**config.mk**
```make
export PLATFORM = asap7
export DESIGN_NAME = lcd_timing_gen
export DESIGN_NICKNAME = d
export VERILOG_FILES = /design/src/rtl/lcd_timing_gen.sv
export SDC_FILE = /design/constraint.sdc
export NUM_CORES = 1
export LEC_CHECK = 0
export BUFFER_PORTS_ARGS = -buffer_cell BUFx3_ASAP7_75t_R
export CAP_MARGIN = 20
export CORE_UTILIZATION = 60
export CORNER = TC
export DETAILED_ROUTE_END_ITERATION = 8
export PLACE_DENSITY = 0.92
export SLEW_MARGIN = 15
export SYNTH_ARGS = -nofsm -noshare
export SYNTH_HDL_FRONTEND = slang
export SYNTH_SLANG_ARGS = --single-unit
```
**constraint.sdc**
```tcl
# times in ps, capacitances in fF
create_clock -name clkin -period 600 [get_ports clkin]
set_clock_uncertainty 20 [all_clocks]
set_input_delay 30 -clock clkin [delete_from_list [all_inputs] [get_ports clkin]]
set_output_delay 30 -clock clkin [all_outputs]
set_load 1 [all_outputs]
```
**src/rtl/lcd_timing_gen.sv**
```systemverilog
// Pixel-domain video timing generator for the parallel RGB LCD.
// Issues frame-buffer fetch requests and emits DE/HS/VS delayed to meet the returned pixel data.
module lcd_timing_gen #(
    parameter int   H_ACTIVE = 800,
    parameter int   H_FP     = 40,
    parameter int   H_SYNC   = 128,
    parameter int   H_BP     = 88,
    parameter int   V_ACTIVE = 480,
    parameter int   V_FP     = 13,
    parameter int   V_SYNC   = 3,
    parameter int   V_BP     = 32,
    parameter logic HS_POL   = 1'b0,
    parameter logic VS_POL   = 1'b0,
    parameter int   DATA_LAT = 2,
    parameter int   HW       = 11,
    parameter int   VW       = 10
) (
    input  logic          clkin,
    input  logic          resetn,
    input  logic          en,
    output logic          busy,
    output logic          req,
    output logic [HW-1:0] req_x,
    output logic [VW-1:0] req_y,
    output logic          frame_start,
    output logic          lcd_de,
    output logic          lcd_hs,
    output logic          lcd_vs
);

    localparam int H_TOTAL = H_ACTIVE + H_FP + H_SYNC + H_BP;
    localparam int V_TOTAL = V_ACTIVE + V_FP + V_SYNC + V_BP;

    if (H_TOTAL - 1 >= (1 << HW)) begin : g_bad_hw
        $error("lcd_timing_gen: H_TOTAL-1 does not fit in HW bits");
    end
    if (V_TOTAL - 1 >= (1 << VW)) begin : g_bad_vw
        $error("lcd_timing_gen: V_TOTAL-1 does not fit in VW bits");
    end
    if (DATA_LAT < 0 || DATA_LAT > 15) begin : g_bad_lat
        $error("lcd_timing_gen: DATA_LAT outside 0..15");
    end

    localparam logic [HW-1:0] H_LAST = HW'(H_TOTAL - 1);
    localparam logic [VW-1:0] V_LAST = VW'(V_TOTAL - 1);

    localparam logic [0:0] IDLE = 1'b0;
    localparam logic [0:0] RUN  = 1'b1;

    // Delay-line entry layout: {de, hs, vs}, sync levels already polarity-adjusted
    localparam logic [2:0] INACTIVE = {1'b0, ~HS_POL, ~VS_POL};

    logic [0:0]    state, state_n;
    logic [HW-1:0] hcnt, hcnt_n;
    logic [VW-1:0] vcnt, vcnt_n;
    logic          run_n, req_n, hs_n, vs_n;
    logic          hs_lvl, vs_lvl;
    logic [2:0]    pipe [0:DATA_LAT];

    // Request-stage outputs are computed from the next counter values so that
    // req/req_x/req_y line up with the clock in which the counters hold them.
    always_comb begin
        state_n = state;
        hcnt_n  = hcnt;
        vcnt_n  = vcnt;
        case (state)
            IDLE: begin
                hcnt_n = '0;
                vcnt_n = '0;
                if (en) state_n = RUN;
            end
            default: begin
                if (hcnt == H_LAST) begin
                    hcnt_n = '0;
                    if (vcnt == V_LAST) begin
                        vcnt_n = '0;
                        if (!en) state_n = IDLE;
                    end else begin
                        vcnt_n = vcnt + 1'b1;
                    end
                end else begin
                    hcnt_n = hcnt + 1'b1;
                end
            end
        endcase

        run_n  = (state_n == RUN);
        req_n  = run_n && (int'(hcnt_n) < H_ACTIVE) && (int'(vcnt_n) < V_ACTIVE);
        hs_n   = run_n && (int'(hcnt_n) >= H_ACTIVE + H_FP)
                       && (int'(hcnt_n) <  H_ACTIVE + H_FP + H_SYNC);
        vs_n   = run_n && (int'(vcnt_n) >= V_ACTIVE + V_FP)
                       && (int'(vcnt_n) <  V_ACTIVE + V_FP + V_SYNC);
        hs_lvl = hs_n ? HS_POL : ~HS_POL;
        vs_lvl = vs_n ? VS_POL : ~VS_POL;
    end

    always_ff @(posedge clkin) begin
        if (!resetn) begin
            state       <= IDLE;
            hcnt        <= '0;
            vcnt        <= '0;
            req_x       <= '0;
            req_y       <= '0;
            frame_start <= 1'b0;
            for (int i = 0; i <= DATA_LAT; i++) pipe[i] <= INACTIVE;
        end else begin
            state       <= state_n;
            hcnt        <= hcnt_n;
            vcnt        <= vcnt_n;
            frame_start <= req_n && (hcnt_n == '0) && (vcnt_n == '0);
            if (req_n) begin
                req_x <= hcnt_n;
                req_y <= vcnt_n;
            end
            pipe[0] <= {req_n, hs_lvl, vs_lvl};
            for (int i = 1; i <= DATA_LAT; i++) pipe[i] <= pipe[i-1];
        end
    end

    // Stage 0 is the request stage itself, so DATA_LAT=0 adds no extra register
    assign busy   = (state == RUN);
    assign req    = pipe[0][2];
    assign lcd_de = pipe[DATA_LAT][2];
    assign lcd_hs = pipe[DATA_LAT][1];
    assign lcd_vs = pipe[DATA_LAT][0];

endmodule

```
**asap7_excerpts/config.mk**
```make
# From asap7/config.mk (excerpt)
# The design's config.mk overrides what is set with ?=.
export DONT_USE_CELLS          = *x1p*_ASAP7* *xp*_ASAP7*
export DONT_USE_CELLS          += SDF* ICG*
export IO_PLACER_H             ?= M4
export IO_PLACER_V             ?= M5
export MIN_ROUTING_LAYER       ?= M2
export MIN_CLK_ROUTING_LAYER   ?= M4
export MAX_ROUTING_LAYER       ?= M7
```
**asap7_excerpts/tech.lef**
```lef
# From asap7/lef/asap7_tech_1x_201209.lef (excerpt)
LAYER M2
  TYPE ROUTING ;
  DIRECTION HORIZONTAL ;
  WIDTH 0.018 ;
  PITCH 0.045 0.036 ;
END M2
LAYER M3
  TYPE ROUTING ;
  DIRECTION VERTICAL ;
  PITCH 0.036 ;
  WIDTH 0.018 ;
END M3
LAYER M4
  TYPE ROUTING ;
  DIRECTION HORIZONTAL ;
  PITCH 0.048 ;
  WIDTH 0.024 ;
END M4
LAYER M5
  TYPE ROUTING ;
  DIRECTION VERTICAL ;
  PITCH 0.048 ;
  WIDTH 0.024 ;
END M5
LAYER M6
  TYPE ROUTING ;
  DIRECTION HORIZONTAL ;
  PITCH 0.064 ;
  WIDTH 0.032 ;
END M6
LAYER M7
  TYPE ROUTING ;
  DIRECTION VERTICAL ;
  PITCH 0.064 ;
  WIDTH 0.032 ;
  TYPE ROUTING ;
  DIRECTION VERTICAL ;
END M7
# From asap7/lef/asap7sc7p5t_28_R_1x_220121a.lef (excerpt)
SITE asap7sc7p5t
  CLASS CORE ;
  SIZE 0.054 BY 0.270 ;
END asap7sc7p5t
```
**asap7_excerpts/setRC.tcl**
```tcl
# From asap7/setRC.tcl (excerpt)
# kohm/um and fF/um, for estimates until the routed wires are extracted.
set_layer_rc -layer M2 -resistance 4.62311E-02 -capacitance 1.84542E-01
set_layer_rc -layer M3 -resistance 3.63251E-02 -capacitance 1.53955E-01
set_layer_rc -layer M4 -resistance 2.03083E-02 -capacitance 1.89434E-01
set_layer_rc -layer M5 -resistance 1.93005E-02 -capacitance 1.71593E-01
set_layer_rc -layer M6 -resistance 1.18619E-02 -capacitance 1.76146E-01
set_layer_rc -layer M7 -resistance 1.25311E-02 -capacitance 1.47030E-01
set_wire_rc -signal -resistance 3.23151E-02 -capacitance 1.73323E-01
set_wire_rc -clock -resistance 5.13971E-02 -capacitance 1.44549E-01
```
**asap7_excerpts/cells.lib**
```liberty
/* Parts of the Liberty data used for synthesis and timing (excerpt, values as in the source).
   Cells: for some kinds of gate, the type with the most instances after synthesis (run 1). It also
   covers part of the worst setup path after synthesis (run 1). Delay tables are given for some arcs
   of that path, cut to the rows and columns near its slews and loads. Of an arc's conditions, only
   those that set its delay on the path are kept. Further tables are examples, with their first few
   index points only. Units and nominal conditions, the same in each file, are given once.
   Everything else is left out. */
/* asap7/lib/NLDM/asap7sc7p5t_AO_RVT_TT_nldm_211120.lib.gz */
library (asap7sc7p5t_AO_RVT_TT_nldm_211120) {
  delay_model : table_lookup;
  capacitive_load_unit (1,ff);
  leakage_power_unit : "1pW";
  time_unit : "1ps";
  voltage_unit : "1V";
  nom_temperature : 25;
  nom_voltage : 0.7;
  operating_conditions (PVT_0P7V_25C) {
    process : 1;
    temperature : 25;
    voltage : 0.7;
  }
  lu_table_template (delay_template_7x7_x1) {
    variable_1 : input_net_transition;
    variable_2 : total_output_net_capacitance;
  }
  cell (AO21x1_ASAP7_75t_R) {
    area : 0.08748;
    leakage_power () {
      value : 121.333;
    }
    pin (Y) {
      direction : output;
      function : "(A1 * A2) + (B)";
    }
    pin (A1) {
      direction : input;
      capacitance : 0.556025;
    }
    pin (A2) {
      direction : input;
      capacitance : 0.57002;
    }
    pin (B) {
      direction : input;
      capacitance : 0.570737;
    }
  }
  cell (AO21x2_ASAP7_75t_R) {
    area : 0.10206;
    pin (Y) {
      direction : output;
      function : "(A1 * A2) + (B)";
      timing () {
        related_pin : "B";
        timing_sense : positive_unate;
        timing_type : combinational;
        when : "(!A1 * A2)";
        cell_rise (delay_template_7x7_x1) {
          index_1 ("5, 10, 20");
          index_2 ("1.44, 2.88");
          values ( \
            "15.6328, 18.9114", \
            "17.4474, 20.7418", \
            "20.6927, 23.9607" \
          );
        }
      }
    }
    pin (A1) {
      direction : input;
      capacitance : 0.556339;
    }
    pin (A2) {
      direction : input;
      capacitance : 0.5718;
    }
    pin (B) {
      direction : input;
      capacitance : 0.572446;
    }
  }
}
/* asap7/lib/NLDM/asap7sc7p5t_INVBUF_RVT_TT_nldm_220122.lib.gz */
library (asap7sc7p5t_INVBUF_RVT_TT_nldm_211120) {
  lu_table_template (delay_template_7x7_x1) {
    variable_1 : input_net_transition;
    variable_2 : total_output_net_capacitance;
  }
  cell (BUFx3_ASAP7_75t_R) {
    area : 0.08748;
    pin (Y) {
      direction : output;
      function : "A";
      timing () {
        related_pin : "A";
        timing_sense : positive_unate;
        timing_type : combinational;
        cell_rise (delay_template_7x7_x1) {
          index_1 ("10, 20, 40, 80");
          index_2 ("2.88, 5.76");
          values ( \
            "19.5031, 23.7218", \
            "22.7706, 26.961", \
            "28.069, 32.3295", \
            "35.2581, 39.5581" \
          );
        }
      }
    }
    pin (A) {
      direction : input;
      capacitance : 0.62959;
    }
  }
  cell (INVx1_ASAP7_75t_R) {
    area : 0.04374;
    leakage_power () {
      value : 51.1588;
    }
    pin (Y) {
      direction : output;
      function : "!A";
    }
    pin (A) {
      direction : input;
      capacitance : 0.619928;
    }
  }
}
/* asap7/lib/NLDM/asap7sc7p5t_SEQ_RVT_TT_nldm_220123.lib */
library (asap7sc7p5t_SEQ_RVT_TT_nldm_220123) {
  lu_table_template (delay_template_7x7) {
    variable_1 : input_net_transition;
    variable_2 : total_output_net_capacitance;
  }
  power_lut_template (passive_power_template_7x1) {
    variable_1 : input_transition_time;
  }
  cell (DFFHQNx1_ASAP7_75t_R) {
    area : 0.2916;
    leakage_power () {
      value : 229.737;
    }
    pin (QN) {
      direction : output;
      function : "IQN";
      timing () {
        related_pin : "CLK";
        timing_sense : non_unate;
        timing_type : rising_edge;
        cell_fall (delay_template_7x7) {
          index_1 ("5, 10");
          index_2 ("1.44, 2.88, 5.76");
          values ( \
            "50.6291, 58.9449, 71.3712", \
            "52.3665, 60.6831, 73.1098" \
          );
        }
      }
    }
    pin (CLK) {
      direction : input;
      capacitance : 0.474736;
      internal_power () {
        when : "(!D * !QN)";
        fall_power (passive_power_template_7x1) {
          index_1 ("5, 10, 20");
          values ( \
            "0.573837, 0.570405, 0.564506" \
          );
        }
      }
    }
    pin (D) {
      direction : input;
      capacitance : 0.558822;
    }
    ff (IQN,IQNN) {
      clocked_on : "CLK";
      next_state : "!D";
    }
  }
}
/* asap7/lib/NLDM/asap7sc7p5t_SIMPLE_RVT_TT_nldm_211120.lib.gz */
library (asap7sc7p5t_SIMPLE_RVT_TT_nldm_211120) {
  lu_table_template (delay_template_7x7_x1) {
    variable_1 : input_net_transition;
    variable_2 : total_output_net_capacitance;
  }
  cell (AND3x1_ASAP7_75t_R) {
    area : 0.08748;
    leakage_power () {
      value : 100.76;
    }
    pin (Y) {
      direction : output;
      function : "(A * B * C)";
    }
    pin (A) {
      direction : input;
      capacitance : 0.589755;
    }
    pin (B) {
      direction : input;
      capacitance : 0.553015;
    }
    pin (C) {
      direction : input;
      capacitance : 0.55229;
    }
  }
  cell (NAND2x1_ASAP7_75t_R) {
    area : 0.08748;
    leakage_power () {
      value : 91.2355;
    }
    pin (Y) {
      direction : output;
      function : "(!A) + (!B)";
    }
    pin (A) {
      direction : input;
      capacitance : 0.990183;
    }
    pin (B) {
      direction : input;
      capacitance : 0.990331;
    }
  }
  cell (NAND3x1_ASAP7_75t_R) {
    area : 0.16038;
    pin (Y) {
      direction : output;
      function : "(!A) + (!B) + (!C)";
      timing () {
        related_pin : "A";
        timing_sense : negative_unate;
        timing_type : combinational;
        cell_rise (delay_template_7x7_x1) {
          index_1 ("10, 20, 40");
          index_2 ("0.72, 1.44, 2.88, 5.76");
          values ( \
            "11.3583, 14.5689, 20.5383, 32.164", \
            "14.7133, 18.0417, 23.9237, 35.6687", \
            "19.5648, 24.0707, 31.2752, 42.906" \
          );
        }
      }
    }
    pin (A) {
      direction : input;
      capacitance : 1.29358;
    }
    pin (B) {
      direction : input;
      capacitance : 1.26033;
    }
    pin (C) {
      direction : input;
      capacitance : 1.208;
    }
  }
  cell (OR5x1_ASAP7_75t_R) {
    area : 0.11664;
    pin (Y) {
      direction : output;
      function : "(A) + (B) + (C) + (D) + (E)";
      timing () {
        related_pin : "E";
        timing_sense : positive_unate;
        timing_type : combinational;
        cell_fall (delay_template_7x7_x1) {
          index_1 ("10, 20, 40, 80");
          index_2 ("0.72, 1.44, 2.88");
          values ( \
            "46.5301, 51.051, 58.3369", \
            "48.4148, 52.9409, 60.2208", \
            "51.6454, 56.1852, 63.4548", \
            "56.4926, 61.1164, 68.4875" \
          );
        }
      }
    }
    pin (A) {
      direction : input;
      capacitance : 0.516661;
    }
    pin (B) {
      direction : input;
      capacitance : 0.469667;
    }
    pin (C) {
      direction : input;
      capacitance : 0.468006;
    }
    pin (D) {
      direction : input;
      capacitance : 0.468636;
    }
    pin (E) {
      direction : input;
      capacitance : 0.505944;
    }
  }
}
```
== Word-level counts from Yosys, hierarchy flattened ==
Memories as Yosys holds them, arrays and structs flattened.
Cells that the tools add are included.

* Add/sub/neg operators: 2
* $mul: 0
* Divide/modulo/power cells: 0
* Order comparisons: 6
* Equal/unequal tests: 2
* Shift operators: 0
* Mux-type cells: 16
* Bitwise operators: 3
* Reductions and logical operators: 10

{| class="wikitable"
|+ Operators with widths
! operator !! count
|-
| $mux W10 || 3
|-
| $lt A11 B10 Y1 const B || 2
|-
| $mux W11 || 2
|-
| $lt A10 B9 Y1 const B || 2
|-
| $add A11 B1 Y11 const B || 1
|-
| $eq A11 B11 Y1 const B || 1
|-
| $ge A11 B10 Y1 const B || 1
|-
| $logic_not A11 Y1 || 1
|-
| $add A10 B1 Y10 const B || 1
|-
| $eq A10 B10 Y1 const B || 1
|-
| $ge A10 B9 Y1 const B || 1
|-
| $logic_not A10 Y1 || 1
|-
| $mux W3 || 3
|-
| $logic_and A1 B1 Y1 || 8
|-
| $mux W1 || 8
|-
| $or A1 B1 Y1 || 3
|}

* Flip-flop bits (word level): 44
* Latch bits: 0
* RAM bits: 9
* Bits in read-only memories: 0
* Input bits: 3
* Output and inout port bits: 27
* Word-level logic and storage cells: 46
* Memories kept: 1

{| class="wikitable"
|+ Memories
! name !! words !! width !! read ports !! clocked after Yosys merged registers in !! write ports !! line !! RTL
|-
| pipe || 3 || 3 || 3 || 0 || 3 || 58 || <nowiki>logic [2:0] pipe [0:DATA_LAT];</nowiki>
|}

== Logic depth before layout (Yosys ltp) ==
Gate-level depths: netlist (run 1).

* Depth after elaboration: 9
* Gate-level depth with buffers: 10

== Worst setup path before layout (run 1) ==
OpenSTA, ideal clock, no wires.

* Path kind: flip-flop to flip-flop
* From: register hcnt[4]
* To: register req_y[8]
* Setup time: 17.2 ps
* Arrival: 361.4 ps
* Data required time: 562.8 ps
* Setup slack: 201.3 ps
* Cell stages (with the launch flop): 10
* Buffers on the path: 2
* Period minus slack after synthesis: 398.7 ps
* Cells stage by stage: DFFHQNx1 OR5x1 OR5x1 BUFx6f OA31x2 NAND3x1 AND4x2 BUFx3 AND4x1 AO21x2

* Word-level cells in the longest chain between the ends: 6
* Elaborated cells between the ends (all ways): 12

{| class="wikitable"
|+ RTL lines
! item !! line !! RTL
|-
| start: declaration || 54 || <nowiki>logic [HW-1:0] hcnt, hcnt_n;</nowiki>
|-
| start signal: assignment || 108 || <nowiki>hcnt <= hcnt_n;</nowiki>
|-
| $add A11 B1 Y11 or $eq A11 B11 Y1 (tied branches) || 82, 73 ||
|-
| $mux W11 || 73 || <nowiki>if (hcnt == H_LAST) begin</nowiki>
|-
| $mux W11 || 66 || <nowiki>case (state)</nowiki>
|-
| $lt A11 B10 Y1 || 88 || <nowiki>req_n = run_n && (int'(hcnt_n) < H_ACTIVE) && (int'(vcnt_n) < V_ACTIVE);</nowiki>
|-
| $logic_and A1 B1 Y1 (2 in series) || 88 ||
|-
| end signal: assignment || 113 || <nowiki>req_y <= vcnt_n;</nowiki>
|-
| end: declaration || 24 || <nowiki>output logic [VW-1:0] req_y,</nowiki>
|}

Parallel ways exist; a longest one is shown, timed or not.
A chain may end at the register's enable or synchronous reset.

== Worst setup path after layout (run 1) ==
* From: register hcnt[0]
* To: register req_y[8]

The elaborated chain is that of the path after synthesis.

== Use of the excerpt's cells after synthesis (run 1) ==
{| class="wikitable"
|+ Instances and area
! library cell !! count !! area of all instances (sq um)
|-
| DFFHQNx1 || 53 || 15.455
|-
| INVx1 || 43 || 1.881
|-
| AND3x1 || 33 || 2.887
|-
| NAND2x1 || 22 || 1.925
|-
| AO21x1 || 16 || 1.400
|-
| OR5x1 || 9 || 1.050
|-
| AO21x2 || 6 || 0.612
|-
| NAND3x1 || 4 || 0.642
|-
| BUFx3 || 4 || 0.350
|-
| types not in the excerpt (22) || 108 || 11.460
|-
| total || 298 || 37.660
|}

== Worst setup path after synthesis (run 1), arc by arc ==
OpenSTA, ideal clock, no wires.

* Path kind: flip-flop to flip-flop
* Launch clock arrival: 0.0 ps

{| class="wikitable"
|+ Arcs
! library cell !! arc !! edge in and out !! slew at the input (ps) !! fanout !! output load (fF) !! cell delay (ps)
|-
| DFFHQNx1 || CLK->QN || rise->fall || 0.0 || 5 || 3.80 || 61.2
|-
| OR5x1 || E->Y || fall->fall || 40.8 || 2 || 1.04 || 53.8
|-
| OR5x1 || E->Y || fall->fall || 18.8 || 1 || 1.20 || 51.2
|-
| BUFx6f || A->Y || fall->fall || 19.9 || 10 || 8.01 || 24.9
|-
| OA31x2 || A2->Y || fall->fall || 13.9 || 3 || 3.02 || 29.9
|-
| NAND3x1 || A->Y || fall->rise || 18.9 || 3 || 2.07 || 20.3
|-
| AND4x2 || C->Y || rise->rise || 31.6 || 4 || 2.82 || 44.9
|-
| BUFx3 || A->Y || rise->rise || 23.3 || 10 || 5.54 || 27.5
|-
| AND4x1 || D->Y || rise->rise || 20.6 || 1 || 0.57 || 31.2
|-
| AO21x2 || B->Y || rise->rise || 13.5 || 1 || 0.56 || 16.6
|}

* Arrival: 361.4 ps
* Data required time: 562.8 ps
* Setup slack: 201.3 ps

==> results.md, run 1 <==
- Drt initial violations: 81
- Ant. Diodes: 0
- CP bufs+invs: 1
- Family with the most delay on the worst path: simple AND/OR/NAND/NOR gates
- Ports: 30
- Resized Gates After CTS: 0
- Netlist cell types: 31
- Register area share after synthesis: 41.0%
- Area post-placement: 40.6 sq um
- Die height: 9.92 um
- Startpoint Class: flop
- Unrepaired setup endpoints after global routing: no
- Total Power: 162 uW
- Most common flop cell mapped by yosys: DFFHQNx1
- Peak supply drop: 1060 uV
- CORE AREA: 61.7 sq um
- Final WS setup: 106 ps
- Post-synthesis cell count: 298
- Cell Pwr Density: 3900 mW/mm^2
- Chip Width: 9.92 um
- Drt total wl: 633 um
- Fmax: 2.02 GHz
- Ys async rst share: 0%
- Max FO, Critical Path: 21
- DRC: 0
- Starting density of the core: 61.0%
- Fin crit share: 82.3%
- Synth Register Bits: 53
- Setup crit end kind: flop
- Final GP Congestion: 0.576
- Final Instance Area: 41.5 sq um
- Gr usage total: 8.41%
- Setup CP Type: flop to flop
- Sum Neg Setup Slack: 0 ps
- Post-Syn Area: 37.7 sq um
- First-pass GRT wire length: 1080 um
- M3 WL: 321 um
- CP max-delay cell: OR5x1
- Worst Max-Slew Pin Slew: 168 ps
- P&R area growth vs syn: 10.3%
- Vias/cell: 6.66
- Worst EP required: 628 ps
- Antenna Nets Post-Route: 0
- Status: finished, final reports clean
- Vias: 2,536
- Clk slew on worst S/H paths: 49 ps
- Max-slew headroom: 47.4%
- Rows: 29
- Fin crit period: 494 ps
- Proportion of layout cells with a drive suffix above 1: 31.0%
- Post-Syn Nets: 301
- WL/cell: 1.66 um
- DR top layer: M5
- Max Cap Viol: 0
- Vias in the first global route: 2,422
- Post-Syn Area per Cell: 0.126 sq um
- Die ar.: 98.4 sq um
- Htree depth: 2
- Routed length on M2: 244 um
- Clock buffer depth: 2
- Hold Path Class: primary input to flop
- Endpoints failing hold: 0
- M4 wire length: 53 um
- YS warnings: 2
- Port bufs: 29
- CTS tree: built
- Final Setup Violations: 0
- Post-detail-place hpwl: 462 um
- Max stage delay on crit path: 92 ps
- Slew Viols, Final: 0
- CP Cell Sequence: OR5x1 > OR5x1 > OA31x2 > NAND3x1 > AND4x2 > BUFx3 > AND4x1 > AO21x2
- Most frequent CP cell: OR5x1
- Clock sinks: 53
- Worst-Skew Late Latency: 60 ps
- Leak: 0.0401 uW
- Pin count of the biggest net entering global routing: 41
- Num CTS Buffers: 5
- # nets final: 325
- Fin Hold WS: 4.34 ps
- Grt ovf: 0
- Root buffer cell: BUFx2
- DR pass1 iterations: 4
- CP arrival: 522 ps
- Setup WS pre-CTS: 114 ps
## placed cells by master (no fill, tap or decap), types with 7 or more instances in the layout
master / netlist / final
DFFHQNx1: 53 / 53
INVx1: 43 / 43
AND3x1: 33 / 33
BUFx3: 4 / 31
AND2x2: 29 / 29
NAND2x1: 22 / 22
AO21x1: 16 / 16
BUFx2: 13 / 10
OR5x1: 9 / 9
OR3x1: 8 / 8
OR4x1: 7 / 7
OR2x2: 7 / 7
NOR2x1: 7 / 7
AND4x1: 7 / 7
## report_power, final
part / total [uW] / internal, uW / switching [uW]
Clock: 45.9 / 12.1 / 33.9
Sequential: 106 / 105 / 0.964
Combinational: 10.3 / 4.01 / 6.26
## cell families (layout without fill, tap and decap cells)
family / Yosys count / count (layout) / share of synthesized area [%]
and+or+nand+nor: 137 / 137 / 34.3
buffers and inverters: 61 / 86 / 8.83
DFF: 53 / 53 / 41.0
AOI/OAI and AO/OA: 40 / 40 / 12.9
xor gates and xnor gates: 7 / 7 / 2.98
## through the flow
| stage | std cells | util, % |
|---|---|---|
| floorplan | 298 | - |
| global placement | 369 | 65.8 |
| detailed placement | 369 | 65.8 |
| CTS | 380 | 67.1 |
| global route | 381 | 67.3 |
| finish | 381 | 67.3 |
## worst reg2reg max path, stage by stage (launching register included)
cell and delay [ps]:
DFFHQNx1 80, OR5x1 82, OR5x1 93, OA31x2 45, NAND3x1 25, AND4x2 42, BUFx3 36, AND4x1 43
AO21x2 18
## what timing repair did
item / in CTS / in global routing
hold endpoints to repair: 12 / 1
hold buffers: 3 / 1
setup buffers: 0 / 0
## cell type report
| type | instances | area [sq um] |
|---|---|---|
| fillers | 308 | 20.2 |
| repair buffers | 35 | 3.00 |
| inverters | 43 | 1.88 |
| flip-flops and latches | 53 | 15.5 |
| multi-input cells | 184 | 18.9 |
| clock inverters | 2 | 0.175 |
| clock buffers | 6 | 0.437 |
| well taps | 58 | 1.69 |
## sequential cells by signal, indices dropped and copies added (netlist names)
name / count
hcnt: 11
req_x: 11
req_y: 10
vcnt: 10
pipe: 9
busy: 1
frame_start: 1
## cell usage after synthesis (2+ instances only)
master | n | share of area [%]
OR2x2 | 7 | 1.6
OR3x1 | 8 | 1.9
NAND3x1 | 4 | 1.7
AND5x1 | 2 | 0.62
DFFHQNx1 | 53 | 41
AND2x2 | 29 | 6.7
AND3x1 | 33 | 7.7
AO31x2 | 4 | 2.5
INVx1 | 43 | 5.0
OR5x1 | 9 | 2.8
AO21x2 | 6 | 1.6
AND4x1 | 7 | 1.9
OAI21x1 | 3 | 0.93
XNOR2x2 | 4 | 1.7
BUFx2 | 13 | 2.5
AO21x1 | 16 | 3.7
NOR2x1 | 7 | 1.6
BUFx3 | 4 | 0.93
NAND2x1 | 22 | 5.1
XOR2x2 | 3 | 1.3
OR4x1 | 7 | 1.9
AOI21x1 | 4 | 1.2
OA21x2 | 2 | 0.54
## layer usage
layer,GRT usage (%),vias up
M1,-,1040
M2,18.1,1342
M3,17.5,134
M4,2.81,20
M5,2.37,0
M6,0,0
M7,0,-
## final timing paths
| check | from | end | slack (ps) | cells after the start |
|---|---|---|---|---|
| worst max register to register | hcnt[0] | req_y[8] | 106 | 8 |
| worst min-delay path | resetn | pipe[0][3] | 4 | 3 |
| worst max-delay path | hcnt[0] | req_y[8] | 106 | 8 |
| worst min register to register | pipe[0][0] | pipe[0][3] | 24 | 1 |
Power figures use the tool's default switching activity.
==> inputs of run 2 (changes only) <==
--- a/config.mk
+++ b/config.mk
@@ -7,10 +7,10 @@
 export LEC_CHECK = 0
 export BUFFER_PORTS_ARGS = -buffer_cell BUFx3_ASAP7_75t_R
 export CAP_MARGIN = 20
-export CORE_UTILIZATION = 60
+export CORE_UTILIZATION = 53
 export CORNER = TC
 export DETAILED_ROUTE_END_ITERATION = 8
-export PLACE_DENSITY = 0.92
+export PLACE_DENSITY = 0.86
 export SLEW_MARGIN = 15
 export SYNTH_ARGS = -nofsm -noshare
 export SYNTH_HDL_FRONTEND = slang
==> constraint.sdc (replaced) <==
# times in ps, capacitances in fF
create_clock -name clkin -period 400 [get_ports clkin]
set_clock_uncertainty 20 [all_clocks]
set_input_delay 20 -clock clkin [delete_from_list [all_inputs] [get_ports clkin]]
set_output_delay 20 -clock clkin [all_outputs]
set_load 1 [all_outputs]
==> results.md, run 2 (synthesis gave the netlist of run 1 again) <==
- Ant. Diodes: 0 (unchanged)
- Vias: 2,672 (was 2,536)
- Unrepaired setup endpoints after global routing: no (unchanged)
- # nets final: 347 (was 325)
- Grt ovf: 0 (unchanged)
- Port bufs: 29 (unchanged)
- P_int: 192 uW (was 121 uW)
- Drt initial violations: 46 (was 81)
- Max FO, Critical Path: 7 (was 21)
- Die ar.: 109 sq um (was 98.4 sq um)
- Fill count: 346 (was 308)
- Worst Max-Slew Pin Slew: 91.6 ps (was 168 ps)
- Rows: 30 (was 29)
- Setup WS pre-CTS: 10.1 ps (was 114 ps)
- Die height: 10.4 um (was 9.92 um)
- M4 wire length: 74 um (was 53 um)
- Final WS setup: 7.79 ps (was 106 ps)
- Fin crit share: 98.1% (was 82.3%)
- CTS tree: built (unchanged)
- Worst EP required: 427 ps (was 628 ps)
- Fin Hold WS: 18.0 ps (was 4.34 ps)
- Fin crit period: 392 ps (was 494 ps)
- Peak supply drop: 2090 uV (was 1060 uV)
- Worst-Skew Late Latency: 60 ps (about the same)
- Max-slew headroom: 71.4% (was 47.4%)
- Fmax: 2.55 GHz (was 2.02 GHz)
- Htree depth: 2 (unchanged)
- Gr usage total: 7.72% (was 8.41%)
- Endpoints failing hold: 0 (unchanged)
- Commonest non-fill, non-tap cell in the layout: DFFHQNx1 (unchanged)
- CP arrival: 420 ps (was 522 ps)
- M3 WL: 327 um (was 321 um)
- Status: finished, final reports clean (unchanged)
- Ports: 30 (unchanged)
- Chip Width: 10.4 um (was 9.92 um)
- Logic pwr share: 7.3% (was 6.4%)
- Largest registers: hcnt x11, req_x x11 (unchanged)
- Clock sinks: 53 (unchanged)
- Post-layout util: 64.5% (was 67.3%)
- CP max-delay cell: DFFHQNx1 (was OR5x1)
- Routed length on M2: 261 um (was 244 um)
- Post-CTS setup buffer count: 0 (unchanged)
- Clk slew on worst S/H paths: 49 ps (about the same)
- Clock buffer depth: 2 (unchanged)
- First-pass GRT wire length: 1110 um (was 1080 um)
- P&R area growth vs syn: 16.2% (was 10.3%)
- Sum Neg Setup Slack: 0 ps (unchanged)
- Final GP Congestion: 0.587 (was 0.576)
- Sequential power share: 61.7% (was 65.2%)
- Num CTS Buffers: 5 (unchanged)
- Starting density of the core: 55.5% (was 61.0%)
- DR pass1 iterations: 2 (was 4)
- Power share of the clock group: 31.0% (was 28.4%)
- WL/cell: 1.66 um (about the same)
- Drt total wl: 674 um (was 633 um)
- Cell Pwr Density: 5840 mW/mm^2 (was 3900 mW/mm^2)
- Sw frac: 24.6% (was 25.4%)
- Slew Viols, Final: 0 (unchanged)
- DRC: 0 (unchanged)
- Root buffer cell: BUFx2 (unchanged)
- Startpoint Class: flop (unchanged)
- Total Power: 255 uW (was 162 uW)
- Leak: 0.0445 uW (was 0.0401 uW)
- Max Cap Viol: 0 (unchanged)
- Final Setup Violations: 0 (unchanged)
- Hold Path Class: primary input to flop (unchanged)
- Proportion of layout cells with a drive suffix above 1: 35.7% (was 31.0%)
- Sw power: 62.9 uW (was 41.1 uW)
- Setup crit end kind: flop (unchanged)
- Vias/cell: 6.60 (was 6.66)
- Antenna Nets Post-Route: 0 (unchanged)
- Post-detail-place hpwl: 485 um (was 462 um)
- Setup CP Type: flop to flop (unchanged)
- Max stage delay on crit path: 63 ps (was 92 ps)
- CP Cell Sequence: OR5x1 > OR5x1 > BUFx3 > OR4x1 > XOR2x2 > NAND2x1 > AND4x1 > AND4x1 (was OR5x1 > OR5x1 > OA31x2 > NAND3x1 > AND4x2 > BUFx3 > AND4x1 > AO21x2)
- CORE AREA: 67.8 sq um (was 61.7 sq um)
- Vias in the first global route: 2,498 (was 2,422)
- Most frequent cells in the layout: 52 x DFFHQNx1, 49 x BUFx3, 43 x INVx1, 33 x AND3x1, 29 x AND2x2 (was 53 x DFFHQNx1, 43 x INVx1, 33 x AND3x1, 31 x BUFx3, 29 x AND2x2)
- Pin count of the biggest net entering global routing: 36 (was 41)
run 2: changes by cell type in the layout (fill, tap and decap cells not counted), sizes merged:
cell	previous run	this run
INV	45	44
BUF	41	64
run 2: through the flow:
stage                     cells  area (sq um)
final                       405          43.8
after global routing        405          43.8
after CTS                   405          43.7
after detailed placement    391          42.5
after global placement      391          42.5
after floorplan             298          37.7
run 2: final timing paths:
check / startpoint / to / slack, ps / cells past startpoint
worst max register to register: hcnt[4] / frame_start / 8 / 8
worst max-delay path: hcnt[4] / frame_start / 8 / 8
worst min-delay path: resetn / pipe[0][2] / 18 / 4
worst min register to register: pipe[0][1] / pipe[0][4] / 24 / 1
run 2: layout make-up:
class	count	area, sq um	area share (%)
multi-input combinational	184	18.9	43.2
inverter	43	1.88	4.30
clock buffer	7	0.642	1.47
sequential	53	15.5	35.4
clock inverter	1	0.117	0.267
timing repair buffer	57	5.02	11.5
tap	60	1.75	4.00
run 2: worst max-delay path: cells and delay by family (launching register included):
family,cells,cell delay (ps)
AND/OR/NAND/NOR,6,234
flip-flops,1,63
XOR/XNOR,1,29
buffers and inverters,1,35
run 2: power groups by stage:
stage	Sequential (uW)	Combinational [uW]	Clock (uW)
2_1_floorplan	165	12.6	0
3_3_place_gp	165	17.5	0
3_5_place_dp	165	17.6	0
4_1_cts	158	18.8	79.8
5_1_grt	158	19.6	83.2
6_report	158	18.8	79.0
run 2: timing repair:
action,4_1_cts,5_1_grt
gates resized for setup,0,1
hold buffers,6,0
endpoints found under the hold margin,18,0
endpoints found under the setup margin,0,2
run 2: per-layer routing:
| metal | vias up | share of wire (%) | track usage [%] |
|---|---|---|---|
| M3 | 159 | 49 | 15.7 |
| M1 | 1084 | - | - |
| M2 | 1413 | 39 | 17.5 |
| M7 | - | 0 | 0 |
| M4 | 16 | 11 | 2.62 |
| M6 | 0 | 0 | 0 |
| M5 | 0 | 1.5 | 1.65 |
==> inputs of run 3 (changes only) <==
--- a/config.mk
+++ b/config.mk
@@ -7,10 +7,10 @@
 export LEC_CHECK = 0
 export BUFFER_PORTS_ARGS = -buffer_cell BUFx3_ASAP7_75t_R
 export CAP_MARGIN = 20
-export CORE_UTILIZATION = 53
+export CORE_UTILIZATION = 45
 export CORNER = TC
 export DETAILED_ROUTE_END_ITERATION = 8
-export PLACE_DENSITY = 0.86
+export PLACE_DENSITY = 0.77
 export SLEW_MARGIN = 15
 export SYNTH_ARGS = -nofsm -noshare
 export SYNTH_HDL_FRONTEND = slang
==> results.md, run 3 (synthesis gave the netlist of run 1 again) <==
- Status: finished, final reports clean (unchanged)
- Clk slew on worst S/H paths: 47 ps (was 49 ps)
- Fmax: 2.57 GHz (was 2.55 GHz)
- Peak supply drop: 2190 uV (was 2090 uV)
- Power share of the clock group: 34.0% (was 31.0%)
- Pin count of the biggest net entering global routing: 38 (was 36)
- Worst-Skew Late Latency: 59 ps (was 60 ps)
- Ports: 30 (unchanged)
- Most frequent cells in the layout: 53 x DFFHQNx1, 50 x BUFx3, 43 x INVx1, 33 x AND3x1, 29 x AND2x2 (was 52 x DFFHQNx1, 49 x BUFx3, 43 x INVx1, 33 x AND3x1, 29 x AND2x2)
- Num CTS Buffers: 5 (unchanged)
- Max FO, Critical Path: 21 (was 7)
- CORE AREA: 80.8 sq um (was 67.8 sq um)
- Gr usage total: 6.67% (was 7.72%)
- Post-detail-place hpwl: 482 um (was 485 um)
- DRC: 0 (unchanged)
- Drt total wl: 655 um (was 674 um)
- Fin crit period: 390 ps (was 392 ps)
- P&R area growth vs syn: 17.0% (was 16.2%)
- Slew Viols, Final: 0 (unchanged)
- Max-slew headroom: 71.6% (was 71.4%)
- Final Instance Area: 44.0 sq um (was 43.8 sq um)
- Commonest non-fill, non-tap cell in the layout: DFFHQNx1 (unchanged)
- Sw frac: 22.4% (was 24.6%)
- Die ar.: 124 sq um (was 109 sq um)
- CTS tree: built (unchanged)
- Setup CP Type: flop to flop (unchanged)
- CP arrival: 419 ps (was 420 ps)
- Ant. Diodes: 0 (unchanged)
- Leak: 0.0447 uW (was 0.0445 uW)
- Area post-placement: 42.6 sq um (was 42.5 sq um)
- DR pass1 iterations: 4 (was 2)
- Worst EP required: 429 ps (was 427 ps)
- Antenna Nets Post-Route: 0 (unchanged)
- Root buffer cell: BUFx2 (unchanged)
- Fin crit share: 97.4% (was 98.1%)
- Unrepaired setup endpoints after global routing: yes (was no)
- Rows: 33 (was 30)
- Setup crit end kind: flop (unchanged)
- Starting density of the core: 46.6% (was 55.5%)
- Sw power: 59.8 uW (was 62.9 uW)
- Worst Max-Slew Pin Slew: 91.0 ps (was 91.6 ps)
- P_int: 207 uW (was 192 uW)
- Logic pwr share: 6.9% (was 7.3%)
- Proportion of layout cells with a drive suffix above 1: 35.4% (was 35.7%)
- Cell Pwr Density: 6060 mW/mm^2 (was 5840 mW/mm^2)
- Fin Hold WS: 16.0 ps (was 18.0 ps)
- Vias in the first global route: 2,491 (was 2,498)
- Die height: 11.1 um (was 10.4 um)
- Clock sinks: 53 (unchanged)
- Drt initial violations: 46 (unchanged)
- Sequential power share: 59.1% (was 61.7%)
- Largest registers: hcnt x11, req_x x11 (unchanged)
- Vias: 2,642 (was 2,672)
- Port bufs: 29 (unchanged)
- Max Cap Viol: 0 (unchanged)
- Total Power: 267 uW (was 255 uW)
- Htree depth: 2 (unchanged)
- Startpoint Class: flop (unchanged)
- First-pass GRT wire length: 1110 um (about the same)
- WL/cell: 1.59 um (was 1.66 um)
- Vias/cell: 6.43 (was 6.60)
- Final GP Congestion: 0.609 (was 0.587)
- Resized Gates After CTS: 0 (unchanged)
- # nets final: 347 (unchanged)
- Chip Width: 11.1 um (was 10.4 um)
- Final Setup Violations: 0 (unchanged)
- Grt ovf: 0 (unchanged)
- Endpoints failing hold: 0 (unchanged)
- Hold Path Class: primary input to flop (unchanged)
- Clock buffer depth: 2 (unchanged)
-- run 3: cell types whose count changed in the layout (fill, tap and decap cells not counted), sizes merged --
cell,delta
BUF,+1
INV,-1
-- run 3: area by class of cell --
type / count / area, sq um
Inverter: 43 / 1.88
Fill cell: 428 / 36.8
Multi-Input combinational cell: 184 / 18.9
Timing Repair Buffer: 57 / 4.96
Sequential cell: 53 / 15.5
Clock buffer: 8 / 0.948
Tap cell: 66 / 1.92
-- run 3: stage by stage --
stage          worst slack, ps  TNS [ps]  utilization (%)  cells
3_5_place_dp              14.1         0             52.7    396
3_3_place_gp              15.9         0             52.7    396
2_1_floorplan             1.34         0                -    298
4_1_cts                   8.15         0             54.4    410
6_report                  10.4         0             54.5    411
5_1_grt                 -0.456    -0.456             54.5    411
-- run 3: worst paths after layout --
| check | start | slack (ps) | cells after the start | to |
|---|---|---|---|---|
| hold reg to reg | pipe[0][4] | 24 | 1 | pipe[0][7] |
| setup reg to reg | hcnt[3] | 10 | 9 | req_y[8] |
| setup / recovery | hcnt[3] | 10 | 9 | req_y[8] |
| hold / removal | resetn | 16 | 4 | req_x[10] |
-- run 3: timing repair --
action | in CTS | in global routing
setup buffers | 0 | 1
setup endpoints to repair | 0 | 3
hold buffers | 6 | 0
hold endpoints to repair | 17 | 0
-- run 3: critical path: stages (launching register included) --
cell and delay, ps:
DFFHQNx1 61, OR5x1 52, BUFx3 30, OR5x1 53, NAND3x1 24, AO21x1 20, AND4x2 37, BUFx6f 28
AND4x1 33, AO21x2 18
-- run 3: metal layers --
layer / track usage, % / wire length, um / up-vias
M7: 0 / 0 / -
M5: 0.780 / 10 / 0
M3: 13.8 / 317 / 158
M4: 2.25 / 60 / 28
M2: 15.4 / 266 / 1372
M1: - / - / 1084
M6: 0 / 0 / 0
-- run 3: power by group through the flow --
stage          clock network, uW  registers [uW]  logic, uW
2_1_floorplan                  0             165       12.6
3_3_place_gp                   0             165       17.4
3_5_place_dp                   0             165       17.4
4_1_cts                     90.9             158       18.5
5_1_grt                     95.4             158       19.4
6_report                    90.8             158       18.4
